[src/rtl/rc4_search_coordinator_pkg.sv]
// Shared types and defaults for the RC4 key-search coordinator.
// Holds the FSM state encoding and the default key geometry.
package rc4_search_pkg;

    localparam int KEY_WIDTH_DEFAULT   = 24;
    localparam int SEARCH_BITS_DEFAULT = 22;

    typedef enum logic [2:0] {
        ST_IDLE,
        ST_LAUNCH,
        ST_SEARCH,
        ST_FOUND,
        ST_EXHAUSTED
    } search_state_t;

    // A single core still needs a 1-bit index port.
    function automatic int idx_width(input int n);
        return (n > 1) ? $clog2(n) : 1;
    endfunction

endpackage

[src/rtl/rc4_search_coordinator_if.sv]
// Coordinator <-> decrypt-core bus: launch, slice bounds, halt, and per-core status.
// Launch/halt are single-level controls; status flags are sampled every cycle, no backpressure.
interface rc4_search_coordinator_if #(
    parameter int NUM_CORES = 4,
    parameter int KEY_WIDTH = 24
);
    logic [NUM_CORES-1:0]           core_start;
    logic [NUM_CORES*KEY_WIDTH-1:0] core_key_base;
    logic [NUM_CORES*KEY_WIDTH-1:0] core_key_limit;
    logic                           core_halt;
    logic [NUM_CORES-1:0]           core_found;
    logic [NUM_CORES-1:0]           core_not_found;
    logic [NUM_CORES*KEY_WIDTH-1:0] core_key;

    modport master (
        output core_start, core_key_base, core_key_limit, core_halt,
        input  core_found, core_not_found, core_key
    );

    modport slave (
        input  core_start, core_key_base, core_key_limit, core_halt,
        output core_found, core_not_found, core_key
    );
endinterface

[src/rtl/rc4_search_coordinator_arb.sv]
// Lowest-index-wins encoder over the per-core found flags.
// Latency: combinational. Backpressure: none.
module core_priority_arbiter
    import rc4_search_pkg::*;
#(
    parameter  int NUM_CORES = 4,
    localparam int IDX_W     = idx_width(NUM_CORES)
)(
    input  logic [NUM_CORES-1:0] req,
    output logic                 vld,
    output logic [IDX_W-1:0]     idx
);

    always_comb begin
        vld = |req;
        idx = '0;
        for (int i = NUM_CORES - 1; i >= 0; i--) begin
            if (req[i]) idx = IDX_W'(i);
        end
    end

endmodule

[src/rtl/rc4_search_coordinator.sv]
// Splits the key space across NUM_CORES cores, launches them, collects the first hit or exhaustion.
// Latency: start -> core_start 1 cycle; core_found -> found 1 cycle. No backpressure; start ignored while busy.
// Optional search-duration counter enabled by macro RC4_SEARCH_CYCLE_COUNT_EN.
module rc4_search_coordinator
    import rc4_search_pkg::*;
#(
    parameter  int NUM_CORES   = 4,
    parameter  int KEY_WIDTH   = KEY_WIDTH_DEFAULT,
    parameter  int SEARCH_BITS = SEARCH_BITS_DEFAULT,
    localparam int IDX_W       = idx_width(NUM_CORES)
)(
    input  logic                          clock,
    input  logic                          reset_n,
    input  logic                          start,
    rc4_search_coordinator_if.master      cores,
    output logic                          busy,
    output logic                          found,
    output logic                          not_found,
    output logic [KEY_WIDTH-1:0]          found_key,
    output logic [IDX_W-1:0]              found_core,
    output logic [31:0]                   search_cycles
);

    localparam logic [63:0] SLICE = (64'd1 << SEARCH_BITS) / 64'(NUM_CORES);

    search_state_t        state;
    logic [NUM_CORES-1:0] done_mask;
    logic [NUM_CORES-1:0] done_next;
    logic                 arb_vld;
    logic [IDX_W-1:0]     arb_idx;

    // Slice bounds are elaboration-time constants.
    for (genvar g = 0; g < NUM_CORES; g++) begin : g_slice
        localparam logic [63:0] BASE  = 64'(g) * SLICE;
        localparam logic [63:0] LIMIT = BASE + SLICE - 64'd1;
        assign cores.core_key_base [g*KEY_WIDTH +: KEY_WIDTH] = BASE[KEY_WIDTH-1:0];
        assign cores.core_key_limit[g*KEY_WIDTH +: KEY_WIDTH] = LIMIT[KEY_WIDTH-1:0];
    end

    core_priority_arbiter #(.NUM_CORES(NUM_CORES)) u_arb (
        .req (cores.core_found),
        .vld (arb_vld),
        .idx (arb_idx)
    );

    assign done_next = done_mask | cores.core_not_found;

    always_ff @(posedge clock) begin
        if (!reset_n) begin
            state            <= ST_IDLE;
            done_mask        <= '0;
            found_key        <= '0;
            found_core       <= '0;
            cores.core_start <= '0;
            cores.core_halt  <= 1'b0;
            busy             <= 1'b0;
            found            <= 1'b0;
            not_found        <= 1'b0;
        end else begin
            cores.core_start <= '0;
            unique case (state)
                ST_IDLE, ST_FOUND, ST_EXHAUSTED: begin
                    if (start) begin
                        state            <= ST_LAUNCH;
                        cores.core_start <= '1;
                        cores.core_halt  <= 1'b0;
                        busy             <= 1'b1;
                        found            <= 1'b0;
                        not_found        <= 1'b0;
                    end
                end
                ST_LAUNCH: begin
                    state     <= ST_SEARCH;
                    done_mask <= '0;
                end
                ST_SEARCH: begin
                    done_mask <= done_next;
                    // A hit outranks a simultaneous final exhaustion.
                    if (arb_vld) begin
                        state           <= ST_FOUND;
                        found_key       <= cores.core_key[int'(arb_idx)*KEY_WIDTH +: KEY_WIDTH];
                        found_core      <= arb_idx;
                        found           <= 1'b1;
                        busy            <= 1'b0;
                        cores.core_halt <= 1'b1;
                    end else if (&done_next) begin
                        state           <= ST_EXHAUSTED;
                        not_found       <= 1'b1;
                        busy            <= 1'b0;
                        cores.core_halt <= 1'b1;
                    end
                end
                default: state <= ST_IDLE;
            endcase
        end
    end

`ifdef RC4_SEARCH_CYCLE_COUNT_EN
    logic [31:0] cycle_cnt;

    always_ff @(posedge clock) begin
        if (!reset_n) begin
            cycle_cnt <= '0;
        end else if (state == ST_LAUNCH) begin
            cycle_cnt <= '0;
        end else if (state == ST_SEARCH && cycle_cnt != 32'hFFFF_FFFF) begin
            cycle_cnt <= cycle_cnt + 32'd1;
        end
    end

    assign search_cycles = cycle_cnt;
`else
    assign search_cycles = '0;
`endif

endmodule
[src/flat_wrapper.sv]
// flat-port wrapper written by rule: the top's interface ports become plain ports
module rc4_search_coordinator_flat import rc4_search_pkg::*;
#(
    parameter  int NUM_CORES   = 4,
    parameter  int KEY_WIDTH   = KEY_WIDTH_DEFAULT,
    parameter  int SEARCH_BITS = SEARCH_BITS_DEFAULT,
    localparam int IDX_W       = idx_width(NUM_CORES)
)
  (clock, reset_n, start, busy, found, not_found, found_key, found_core, search_cycles, cores_core_start, cores_core_key_base, cores_core_key_limit, cores_core_halt, cores_core_found, cores_core_not_found, cores_core_key);
  rc4_search_coordinator_if #(.NUM_CORES(NUM_CORES), .KEY_WIDTH(KEY_WIDTH)) cores_i ();
  input  logic clock;
  input  logic reset_n;
  input  logic start;
  output logic busy;
  output logic found;
  output logic not_found;
  output logic [KEY_WIDTH-1:0] found_key;
  output logic [IDX_W-1:0] found_core;
  output logic [31:0] search_cycles;
  output wire logic [$bits(cores_i.core_start)-1:0] cores_core_start;
  output wire logic [$bits(cores_i.core_key_base)-1:0] cores_core_key_base;
  output wire logic [$bits(cores_i.core_key_limit)-1:0] cores_core_key_limit;
  output wire logic [$bits(cores_i.core_halt)-1:0] cores_core_halt;
  input wire logic [$bits(cores_i.core_found)-1:0] cores_core_found;
  input wire logic [$bits(cores_i.core_not_found)-1:0] cores_core_not_found;
  input wire logic [$bits(cores_i.core_key)-1:0] cores_core_key;
  assign cores_core_start = cores_i.core_start;
  assign cores_core_key_base = cores_i.core_key_base;
  assign cores_core_key_limit = cores_i.core_key_limit;
  assign cores_core_halt = cores_i.core_halt;
  assign cores_i.core_found = cores_core_found;
  assign cores_i.core_not_found = cores_core_not_found;
  assign cores_i.core_key = cores_core_key;
  rc4_search_coordinator #(.NUM_CORES(NUM_CORES), .KEY_WIDTH(KEY_WIDTH), .SEARCH_BITS(SEARCH_BITS)) u_core (.clock(clock), .reset_n(reset_n), .start(start), .cores(cores_i), .busy(busy), .found(found), .not_found(not_found), .found_key(found_key), .found_core(found_core), .search_cycles(search_cycles));
endmodule
[config.mk]
export PLATFORM = ihp-sg13g2
export DESIGN_NAME = rc4_search_coordinator_flat
export DESIGN_NICKNAME = d
export VERILOG_FILES = /design/src/rtl/rc4_search_coordinator_pkg.sv /design/src/rtl/rc4_search_coordinator_if.sv /design/src/rtl/rc4_search_coordinator_arb.sv /design/src/rtl/rc4_search_coordinator.sv /design/src/flat_wrapper.sv
export SDC_FILE = /design/constraint.sdc
export NUM_CORES = 1
export LEC_CHECK = 0
export BUFFER_PORTS_ARGS = -buffer_cell sg13g2_buf_4
export CAP_MARGIN = 10
export CELL_PAD_IN_SITES_DETAIL_PLACEMENT = 2
export CELL_PAD_IN_SITES_GLOBAL_PLACEMENT = 2
export CORE_MARGIN = 20
export CORE_UTILIZATION = 20
export CTS_BUF_LIST = sg13g2_buf_8 sg13g2_buf_16
export DETAILED_ROUTE_END_ITERATION = 6
export HOLD_SLACK_MARGIN = 0.15
export PLACE_DENSITY = 0.92
export SLEW_MARGIN = 20
export SYNTH_ARGS = -nofsm -noshare
export SYNTH_HDL_FRONTEND = slang
export SYNTH_SLANG_ARGS = --single-unit
[constraint.sdc]
create_clock -name clock -period 1.69 [get_ports clock]
set_input_delay 0.4225 -clock clock [delete_from_list [all_inputs] [get_ports clock]]
set_output_delay 0.4225 -clock clock [all_outputs]
set_load 0.01 [all_outputs]
==> reports/qor.csv, run 1 <==
metric,value,unit
dpl ws,-0.203,ns
dpl cells,794,
# H-tree levels,3,
Syn Inst Count,596,
vias per inst,4.37,
CP startpoint kind,input port,
Ports,365,
"non-filler cells, final",804,
min Tclk post-route,1.39,ns
clk buf depth,2,
largest area contributor in the netlist,dfrbpq_1,
Worst EP arrival,1.43,ns
delay of the slowest critical-path stage,0.19,ns
Hold/Removal Path Class,reg2reg,
max frequency,0.721,GHz
crit-path most repeated cell,buf_4,
chip height,224,um
Initial Util,20.7,%
WS Path Type,in2reg,
DRC viols,0,
Crit Path Max Fanout,8,
Least-Margin Pin Slew,0.275,ns
DR WL Metal4,193,um
Synth Register Bits,38,
Metal2 WL,15500,um
"CTS clk-pin slew, worst paths",0.03,ns
routed vias,3514,
Post-synth top flop,dfrbpq_1,
DP Area,9070,um2
Simple-Gate Fraction of Synth Area,9.53,%
Placeable Area,32600,um2
ranking of synthesized cells by area,"dfrbpq_1 28%, buf_1 27%, o21ai_1 8.1%",
total negative slack,0,ns
share of layout cells above drive strength 1,20.3,%
final core occ,28.5,%
Compound-Gate Fraction of Synth Area,21.4,%
Die Area,50000,um2
PnR worst setup slack,0.303,ns
Bufs and invs on worst path,4,
row count,47,
mux share of post-synthesis cell area,6.46,%
Mapped Area,6740,um2
CTS Buf Count,9,
synth cell count leaders,"247 x buf_1, 60 x o21ai_1, 57 x a21oi_1, 53 x inv_1, 38 x dfrbpq_1",
"Warnings, synthesis",1,
# Post-CTS Setup Buffers,0,
"count leader, synth",buf_1,
worst vdd ir,0.00374,V
DP Wirelength,24100,um
CTS tree,done,
cells along the critical path,buf_4 -> or2_1 -> buf_4 -> buf_2 -> buf_1 -> a21oi_1 -> mux2_1 -> o21ai_1,
detailed-route wire length,26900,um
"reg-to-reg slack, setup",0.49,ns
largest net degree at the start of global routing,9,
max-fanout violation count,0,
CP endpoint kind,flip-flop,
die width,224,um
later-pin clock latency in the skew report,0.18,ns
setup violators final,0,
Hold Path End,u_core.found_key[17],
initial antenna violation count,0,
remaining global-route overflow,0,
Min-Delay Startpoint,u_core.found_key[17],
RR Startpoint,u_core.state[1],
Top Metal Used,Metal4,
combinational family with the most area after synthesis,buffers and inverters,
maxcap violations,0,
filler instances,2453,
xor-xnor portion of the synthesized cell area,0,%
first-pass GRT wire length,37500,um
CTS sink cnt,38,
DR WL/cell,33.5,um
outcome,completed,
gpl congestion,0.621,
R2R cell count,5,
fin crit share,82.1,%
Buffers on Ports,140,
GRT Overall Usage,7.02,%
final instance area,9290,um2
leak pwr,1.47,uW
Final Hold Viols,0,
PwrDens,328,nW/um2
Worst path slowest cell,buf_1,
top cell type's share of synthesized area,27.6,%
Well Taps,0,
Ant. Diodes,0,
area grow syn2layout,37.9,%
Slew headroom,89.0,%
hold depth,2,
Metal3 WL,11200,um
"Seq/Total Area, Yosys",27.6,%
First-pass DRT Iterations,4,
unrepaired setup endpoints after global routing,no,
RR Endpoint,u_core.busy,
Clock Tree Root,buf_8,
CP Data Required Time,1.74,ns
CP top delay family,buffers and inverters,
Mean Syn Cell Area,11.3,um2
"Slew Viols, Final",0,
nets,911,
Stages on worst setup path,8,
initial drt markers,204,
library cells used by synthesis,30,
post-route ant nets,0,
number of global-route vias before repair,4051,
Final Skew,0.00234,ns
kinds of logic (layout without fill, tap and decap cells):
logic type,Yosys count,count (layout)
compound gates,150,150
other cells,2,262
flops,38,38
mux,24,24
buf+inv,314,262
simple gates,68,68
sequential cells by signal (all words and copies together) (netlist names):
signal,count
u_core.cores.core_start,1
u_core.busy,1
u_core.found_key,24
u_core.cores.core_halt,1
u_core.found_core,2
u_core.found,1
u_core.not_found,1
u_core.state,3
u_core.done_mask,4
how the worst max path moves through the flow:
stage,from,to,slack [ns]
final,cores_core_found[2],u_core.found_key[12],0.30
after global placement,cores_core_found[2],u_core.found_key[4],0.23
after detailed placement,cores_core_found[2],u_core.found_key[12],-0.20
after CTS,cores_core_found[2],u_core.found_key[12],0.07
after global routing,cores_core_found[2],u_core.found_key[12],0.21
after floorplan,cores_core_found[2],u_core.found_key[10],0.38
layer usage:
metal,track usage (%),up-vias
Metal5,0,-
Metal4,0,0
Metal3,10.5,25
Metal2,18.5,1569
Metal1,-,1920
cells in the final DEF, fill, tap and decap left out, types with 9 or more instances in the layout:
master	count
buf_4	142
tielo	136
tiehi	126
o21ai_1	60
a21oi_1	57
inv_1	55
buf_1	48
dfrbpq_1	38
a22oi_1	26
nand3_1	25
mux2_1	24
buf_8	10
nor2_1	9
tightest hold or removal path: stages, from the launching register on:
cell and delay, ns:
dfrbpq_1 0.18, nand3_1 0.04, o21ai_1 0.04
per-stage QoR:
| step | hold WS (ns) | total power (uW) |
|---|---|---|
| 6_report | 0.292 | 3050 |
| 5_1_grt | 0.311 | 3230 |
| 4_1_cts | 0.293 | 3050 |
| 3_5_place_dp | 0.285 | 2370 |
| 3_3_place_gp | 0.280 | 2340 |
| 2_1_floorplan | 0.292 | 2060 |
cell type report:
type	count	area (um2)	share of cell area, %
Clock buffer	9	212	2.29
Clock inverter	2	10.9	0.117
Inverter	53	288	3.11
Multi-Input combinational cell	242	2520	27.1
Sequential cell	38	1860	20.0
Tie cell	262	1900	20.5
Timing Repair Buffer	198	2500	26.9
timing repair:
item / CTS / global route
hold buffers: 0 / 0
gates resized for setup: 1 / 0
endpoints found under the setup margin: 1 / 1
hold endpoints to repair: 0 / 0
report_power, final:
part           switching (uW)  total (uW)  internal (uW)
combinational             542         945            403
sequential               55.6        1450           1390
clock                     257         653            394
total                     854        3050           2190
(Power assumes the default switching activity.)
==> inputs of run 2 (changes only) <==
- CORE_UTILIZATION: 20 -> 18
- PLACE_DENSITY: 0.92 -> 0.88
- clock period: 1.69 -> 1.1 ns (I/O delays scaled with it)
==> run 2 against run 1 <==
Sequential power up 54%. Global-route usage down 0.54 points. Register-to-register slack worse by 0.46 ns. Die area up 9.1%. Highest routed layer unchanged. Combinational power up 68%. Setup slack worse by 0.29 ns. Final cell count up 2.7%. Critical endpoint is now u_core.found_key[1]. Cell area up 5.1%. Critical path depth down 1. Count of clock-buffer cells in the layout unchanged.
==> reports/qor.csv, run 2 (synthesis gave the netlist of run 1 again) <==
metric,value,unit
GRT Overall Usage,6.47,%
Initial Util,18.5,%
Register Area,1870,um2
R2R cell count,6,
Seq pwr share,46.1,%
Comb pwr share,32.7,%
worst vdd ir,0.00529,V
routed vias,3551,
Worst EP arrival,1.12,ns
fin crit share,98.4,%
"Slew Viols, Final",0,
post-route ant nets,0,
CP endpoint kind,flip-flop,
remaining global-route overflow,0,
final core occ,26.8,%
Metal3 WL,10900,um
largest net degree at the start of global routing,9,
PwrDens,497,nW/um2
"CTS clk-pin slew, worst paths",0.03,ns
Placeable Area,36500,um2
DR WL/cell,33.0,um
WS Path Type,in2reg,
leak pwr,1.69,uW
DR WL Metal4,69,um
Hold Path End,u_core.found_key[22],
row count,50,
number of global-route vias before repair,4199,
Buffers on Ports,140,
largest registers,"u_core.found_key x24, u_core.done_mask x4, u_core.state x3",
most frequent cells in the layout,"143 x buf_4, 136 x tielo, 126 x tiehi, 60 x o21ai_1, 57 x a21oi_1",
max frequency,0.924,GHz
share of layout cells above drive strength 1,24.5,%
setup violators final,0,
Final Skew,0.00188,ns
die width,233,um
Ant. Diodes,0,
maxcap violations,0,
clock share of power,21.2,%
first-pass GRT wire length,37500,um
"reg-to-reg slack, setup",0.03,ns
max-fanout violation count,0,
nets,933,
"most common cell after layout, fill and taps aside",buf_4,
Min-Delay Startpoint,u_core.found_key[22],
area grow syn2layout,44.8,%
net switching fraction of the power,28.1,%
hold depth,2,
CTS sink cnt,38,
RR Endpoint,u_core.found_key[12],
CP startpoint kind,input port,
Hold/Removal Path Class,reg2reg,
gpl congestion,0.618,
vias per inst,4.30,
most flop-heavy register,u_core.found_key,
Ports,365,
Well Taps,0,
First-pass DRT Iterations,4,
Switching Power,1360,uW
# hold bufs at CTS,0,
internal power,3490,uW
Metal2 WL,16300,um
total negative slack,0,ns
max FFs per register,24,
outcome,completed,
initial antenna violation count,0,
unrepaired setup endpoints after global routing,yes,
Slew headroom,89.6,%
filler instances,2731,
Final Hold Viols,0,
detailed-route wire length,27200,um
DP Wirelength,24400,um
Clock Tree Root,buf_8,
clk buf depth,2,
chip height,233,um
min Tclk post-route,1.08,ns
CTS tree,done,
DRC viols,0,
multi-input logic area,2530,um2
RR Startpoint,u_core.state[2],
Least-Margin Pin Slew,0.261,ns
CTS Buf Count,9,
Die Area,54500,um2
later-pin clock latency in the skew report,0.17,ns
initial drt markers,160,
CP Data Required Time,1.14,ns
# H-tree levels,3,
Crit Path Max Fanout,5,
==> run 2: changes by cell type in the layout (fill, tap and decap cells not counted), sizes merged <==
cell / change
buf: +22
==> run 2: through the flow <==
stage	setup slack (ns)	hold WS [ns]	power [uW]	instances	area, um2
after floorplan	0.00527	0.292	3170	856	8690
after CTS	0.00782	0.292	4840	825	9700
after global placement	-0.150	0.280	3720	811	9430
after global routing	-0.0686	0.312	5140	826	9760
after detailed placement	-0.180	0.283	3760	811	9430
final	0.0176	0.291	4850	826	9760
==> run 2: worst max-delay path: stages <==
cell and delay [ns]:
buf_4 0.07, buf_1 0.07, inv_1 0.05, a21oi_2 0.15, buf_1 0.20, mux2_1 0.20
o21ai_1 0.10
==> run 2: what timing repair did <==
item,4_1_cts,5_1_grt
pin swaps,3,11
resized for setup,2,9
endpoints found under the setup margin,19,29
setup buffers,3,2
==> run 2: how the worst max path moves through the flow <==
| stage | start | end | slack (ns) | cells past startpoint |
|---|---|---|---|---|
| floorplan | cores_core_found[2] | u_core.found_key[10] | 0.005 | 6 |
| global placement | cores_core_found[0] | u_core.found_key[13] | -0.15 | 7 |
| detailed placement | cores_core_found[0] | u_core.found_key[3] | -0.18 | 7 |
| CTS | u_core.state[2] | u_core.found_key[9] | 0.008 | 6 |
| global route | u_core.state[2] | u_core.found_key[11] | -0.07 | 6 |
| finish | cores_core_found[1] | u_core.found_key[1] | 0.02 | 7 |
==> run 2: cell type report <==
cell class | count | share of cell area (%)
inverter | 53 | 2.97
multi-input combinational | 242 | 25.9
clock buffer | 9 | 2.18
tie | 262 | 19.5
timing repair buffer | 220 | 30.2
sequential | 38 | 19.1
clock inverter | 2 | 0.112
==> run 2: power by group through the flow <==
| stage | registers [uW] | clock network [uW] | logic, uW |
|---|---|---|---|
| floorplan | 2250 | 0 | 923 |
| global placement | 2250 | 0 | 1470 |
| detailed placement | 2260 | 0 | 1510 |
| CTS | 2240 | 1070 | 1530 |
| global route | 2260 | 1130 | 1750 |
| finish | 2240 | 1030 | 1590 |
==> run 2: metal layers <==
metal / track usage (%) / part of all wire, % / up-vias
Metal3: 9.50 / 40 / 12
Metal4: 0 / 0.25 / 0
Metal5: 0 / 0 / -
Metal2: 17.3 / 60 / 1566
Metal1: - / - / 1973
==> inputs of run 3 (changes only) <==
- CORE_MARGIN: 20 -> 24
==> run 3 against run 2 <==
Clock skew rose by 0.00087 ns. Sequential share of layout area barely moved. Sequential cell count did not move.
==> reports/qor.csv, run 3 (synthesis gave the netlist of run 1 again) <==
metric,value,unit
multi-input logic area,2540,um2
Slew headroom,90.4,%
min Tclk post-route,1.05,ns
Clock Tree Root,buf_8,
CTS tree,done,
largest registers,"u_core.found_key x24, u_core.done_mask x4, u_core.state x3",
Register Area,1860,um2
Placeable Area,36600,um2
share of layout cells above drive strength 1,24.1,%
CTS Buf Count,9,
Pwr Total,4840,uW
initial antenna violation count,0,
most flop-heavy register,u_core.found_key,
clk buf depth,2,
number of global-route vias before repair,4239,
CP top delay family,buffers and inverters,
CP startpoint kind,input port,
leak pwr,1.69,uW
CP Data Required Time,1.14,ns
GRT Overall Usage,6.24,%
# H-tree levels,3,
die width,241,um
unrepaired setup endpoints after global routing,yes,
remaining global-route overflow,0,
largest net degree at the start of global routing,9,
"CTS clk-pin slew, worst paths",0.03,ns
later-pin clock latency in the skew report,0.17,ns
initial drt markers,138,
first-pass GRT wire length,38400,um
row count,50,
Final Skew,0.00276,ns
Well Taps,0,
vias per inst,4.42,
Die Area,58300,um2
Hold/Removal Path Class,reg2reg,
crit-path most repeated cell,buf_2,
DR WL/cell,34.2,um
Final Hold Viols,0,
delay of the slowest critical-path stage,0.16,ns
max-fanout violation count,0,
worst vdd ir,0.00892,V
Hold Path End,u_core.found_key[20],
final core occ,26.7,%
Ports,365,
final instance area,9760,um2
WS Path Type,in2reg,
hold depth,2,
cells along the critical path,buf_4 -> buf_2 -> nand2b_1 -> a21oi_2 -> buf_8 -> buf_2 -> mux2_1 -> o21ai_1,
most frequent cells in the layout,"149 x buf_4, 136 x tielo, 126 x tiehi, 60 x o21ai_1, 57 x a21oi_1",
Buffers on Ports,140,
maxcap violations,0,
chip height,241,um
R2R cell count,6,
fin crit share,95.4,%
CP endpoint kind,flip-flop,
area grow syn2layout,44.8,%
outcome,completed,
setup violators final,0,
RR Endpoint,u_core.cores.core_halt,
First-pass DRT Iterations,4,
"reg-to-reg slack, setup",0.06,ns
PwrDens,496,nW/um2
Crit Path Max Fanout,8,
Ant. Diodes,0,
CTS sink cnt,38,
filler instances,2765,
gpl congestion,0.602,
"most common cell after layout, fill and taps aside",buf_4,
Worst EP arrival,1.09,ns
Initial Util,18.4,%
nets,938,
"Slew Viols, Final",0,
Min-Delay Startpoint,u_core.found_key[20],
DRC viols,0,
Least-Margin Pin Slew,0.241,ns
max frequency,0.953,GHz
Bufs and invs on worst path,4,
DP Wirelength,25500,um
max FFs per register,24,
routed vias,3672,
RR Startpoint,u_core.state[2],
Worst path slowest cell,mux2_1,
DP Area,9440,um2
detailed-route wire length,28400,um
post-route ant nets,0,
-- run 3: changes by cell type in the layout (fill, tap and decap cells not counted), sizes merged --
cell	before	now
buf	229	234
-- run 3: timing repair --
action	in CTS	in global routing
setup buffers	3	4
gates resized for setup	0	11
hold endpoints to repair	0	0
endpoints found under the setup margin	22	25
pin swaps	1	6
hold buffers	0	0
-- run 3: worst min-delay path, delay by kind of cell (launching register included) --
kind               cells  cell delay (ns)
DFF                    1             0.18
and+or+nand+nor        1             0.04
AOI/OAI and AO/OA      1             0.04
-- run 3: metal layers --
| metal | track usage, % | up-vias | wire, um |
|---|---|---|---|
| Metal1 | - | 1976 | - |
| Metal2 | 16.1 | 1674 | 16200 |
| Metal3 | 9.57 | 22 | 12000 |
| Metal5 | 0 | - | 0 |
| Metal4 | 0 | 0 | 231 |
-- run 3: final cells by class --
type / instances / area share, %
inverters: 53 / 2.98
multi-input cells: 242 / 26.0
clock inverters: 2 / 0.112
tie cells: 262 / 19.5
flip-flops and latches: 38 / 19.1
repair buffers: 225 / 30.2
clock buffers: 9 / 2.18
-- run 3: through the flow --
stage / setup slack, ns / hold slack, ns / TNS [ns] / instances
2_1_floorplan: 0.00527 / 0.292 / 0 / 856
3_3_place_gp: -0.144 / 0.280 / -3.28 / 813
3_5_place_dp: -0.183 / 0.282 / -4.39 / 813
4_1_cts: 0.0228 / 0.292 / 0 / 827
5_1_grt: -0.0388 / 0.300 / -0.107 / 831
6_report: 0.0507 / 0.288 / 0 / 831
-- run 3: how the worst max path moves through the flow --
stage,cells after the start,endpoint,slack (ns),startpoint
after floorplan,6,u_core.found_key[10],0.005,cores_core_found[2]
after global placement,6,u_core.found_key[16],-0.14,reset_n
after detailed placement,6,u_core.found_key[22],-0.18,cores_core_found[2]
after CTS,6,u_core.found_key[23],0.02,reset_n
after global routing,6,u_core.state[0],-0.04,u_core.state[2]
final,8,u_core.found_key[7],0.05,cores_core_found[2]
-- run 3: power breakdown --
part / switching [uW] / internal (uW) / total [uW]
registers: 75.8 / 2140 / 2220
logic: 876 / 740 / 1620
clock network: 402 / 606 / 1010
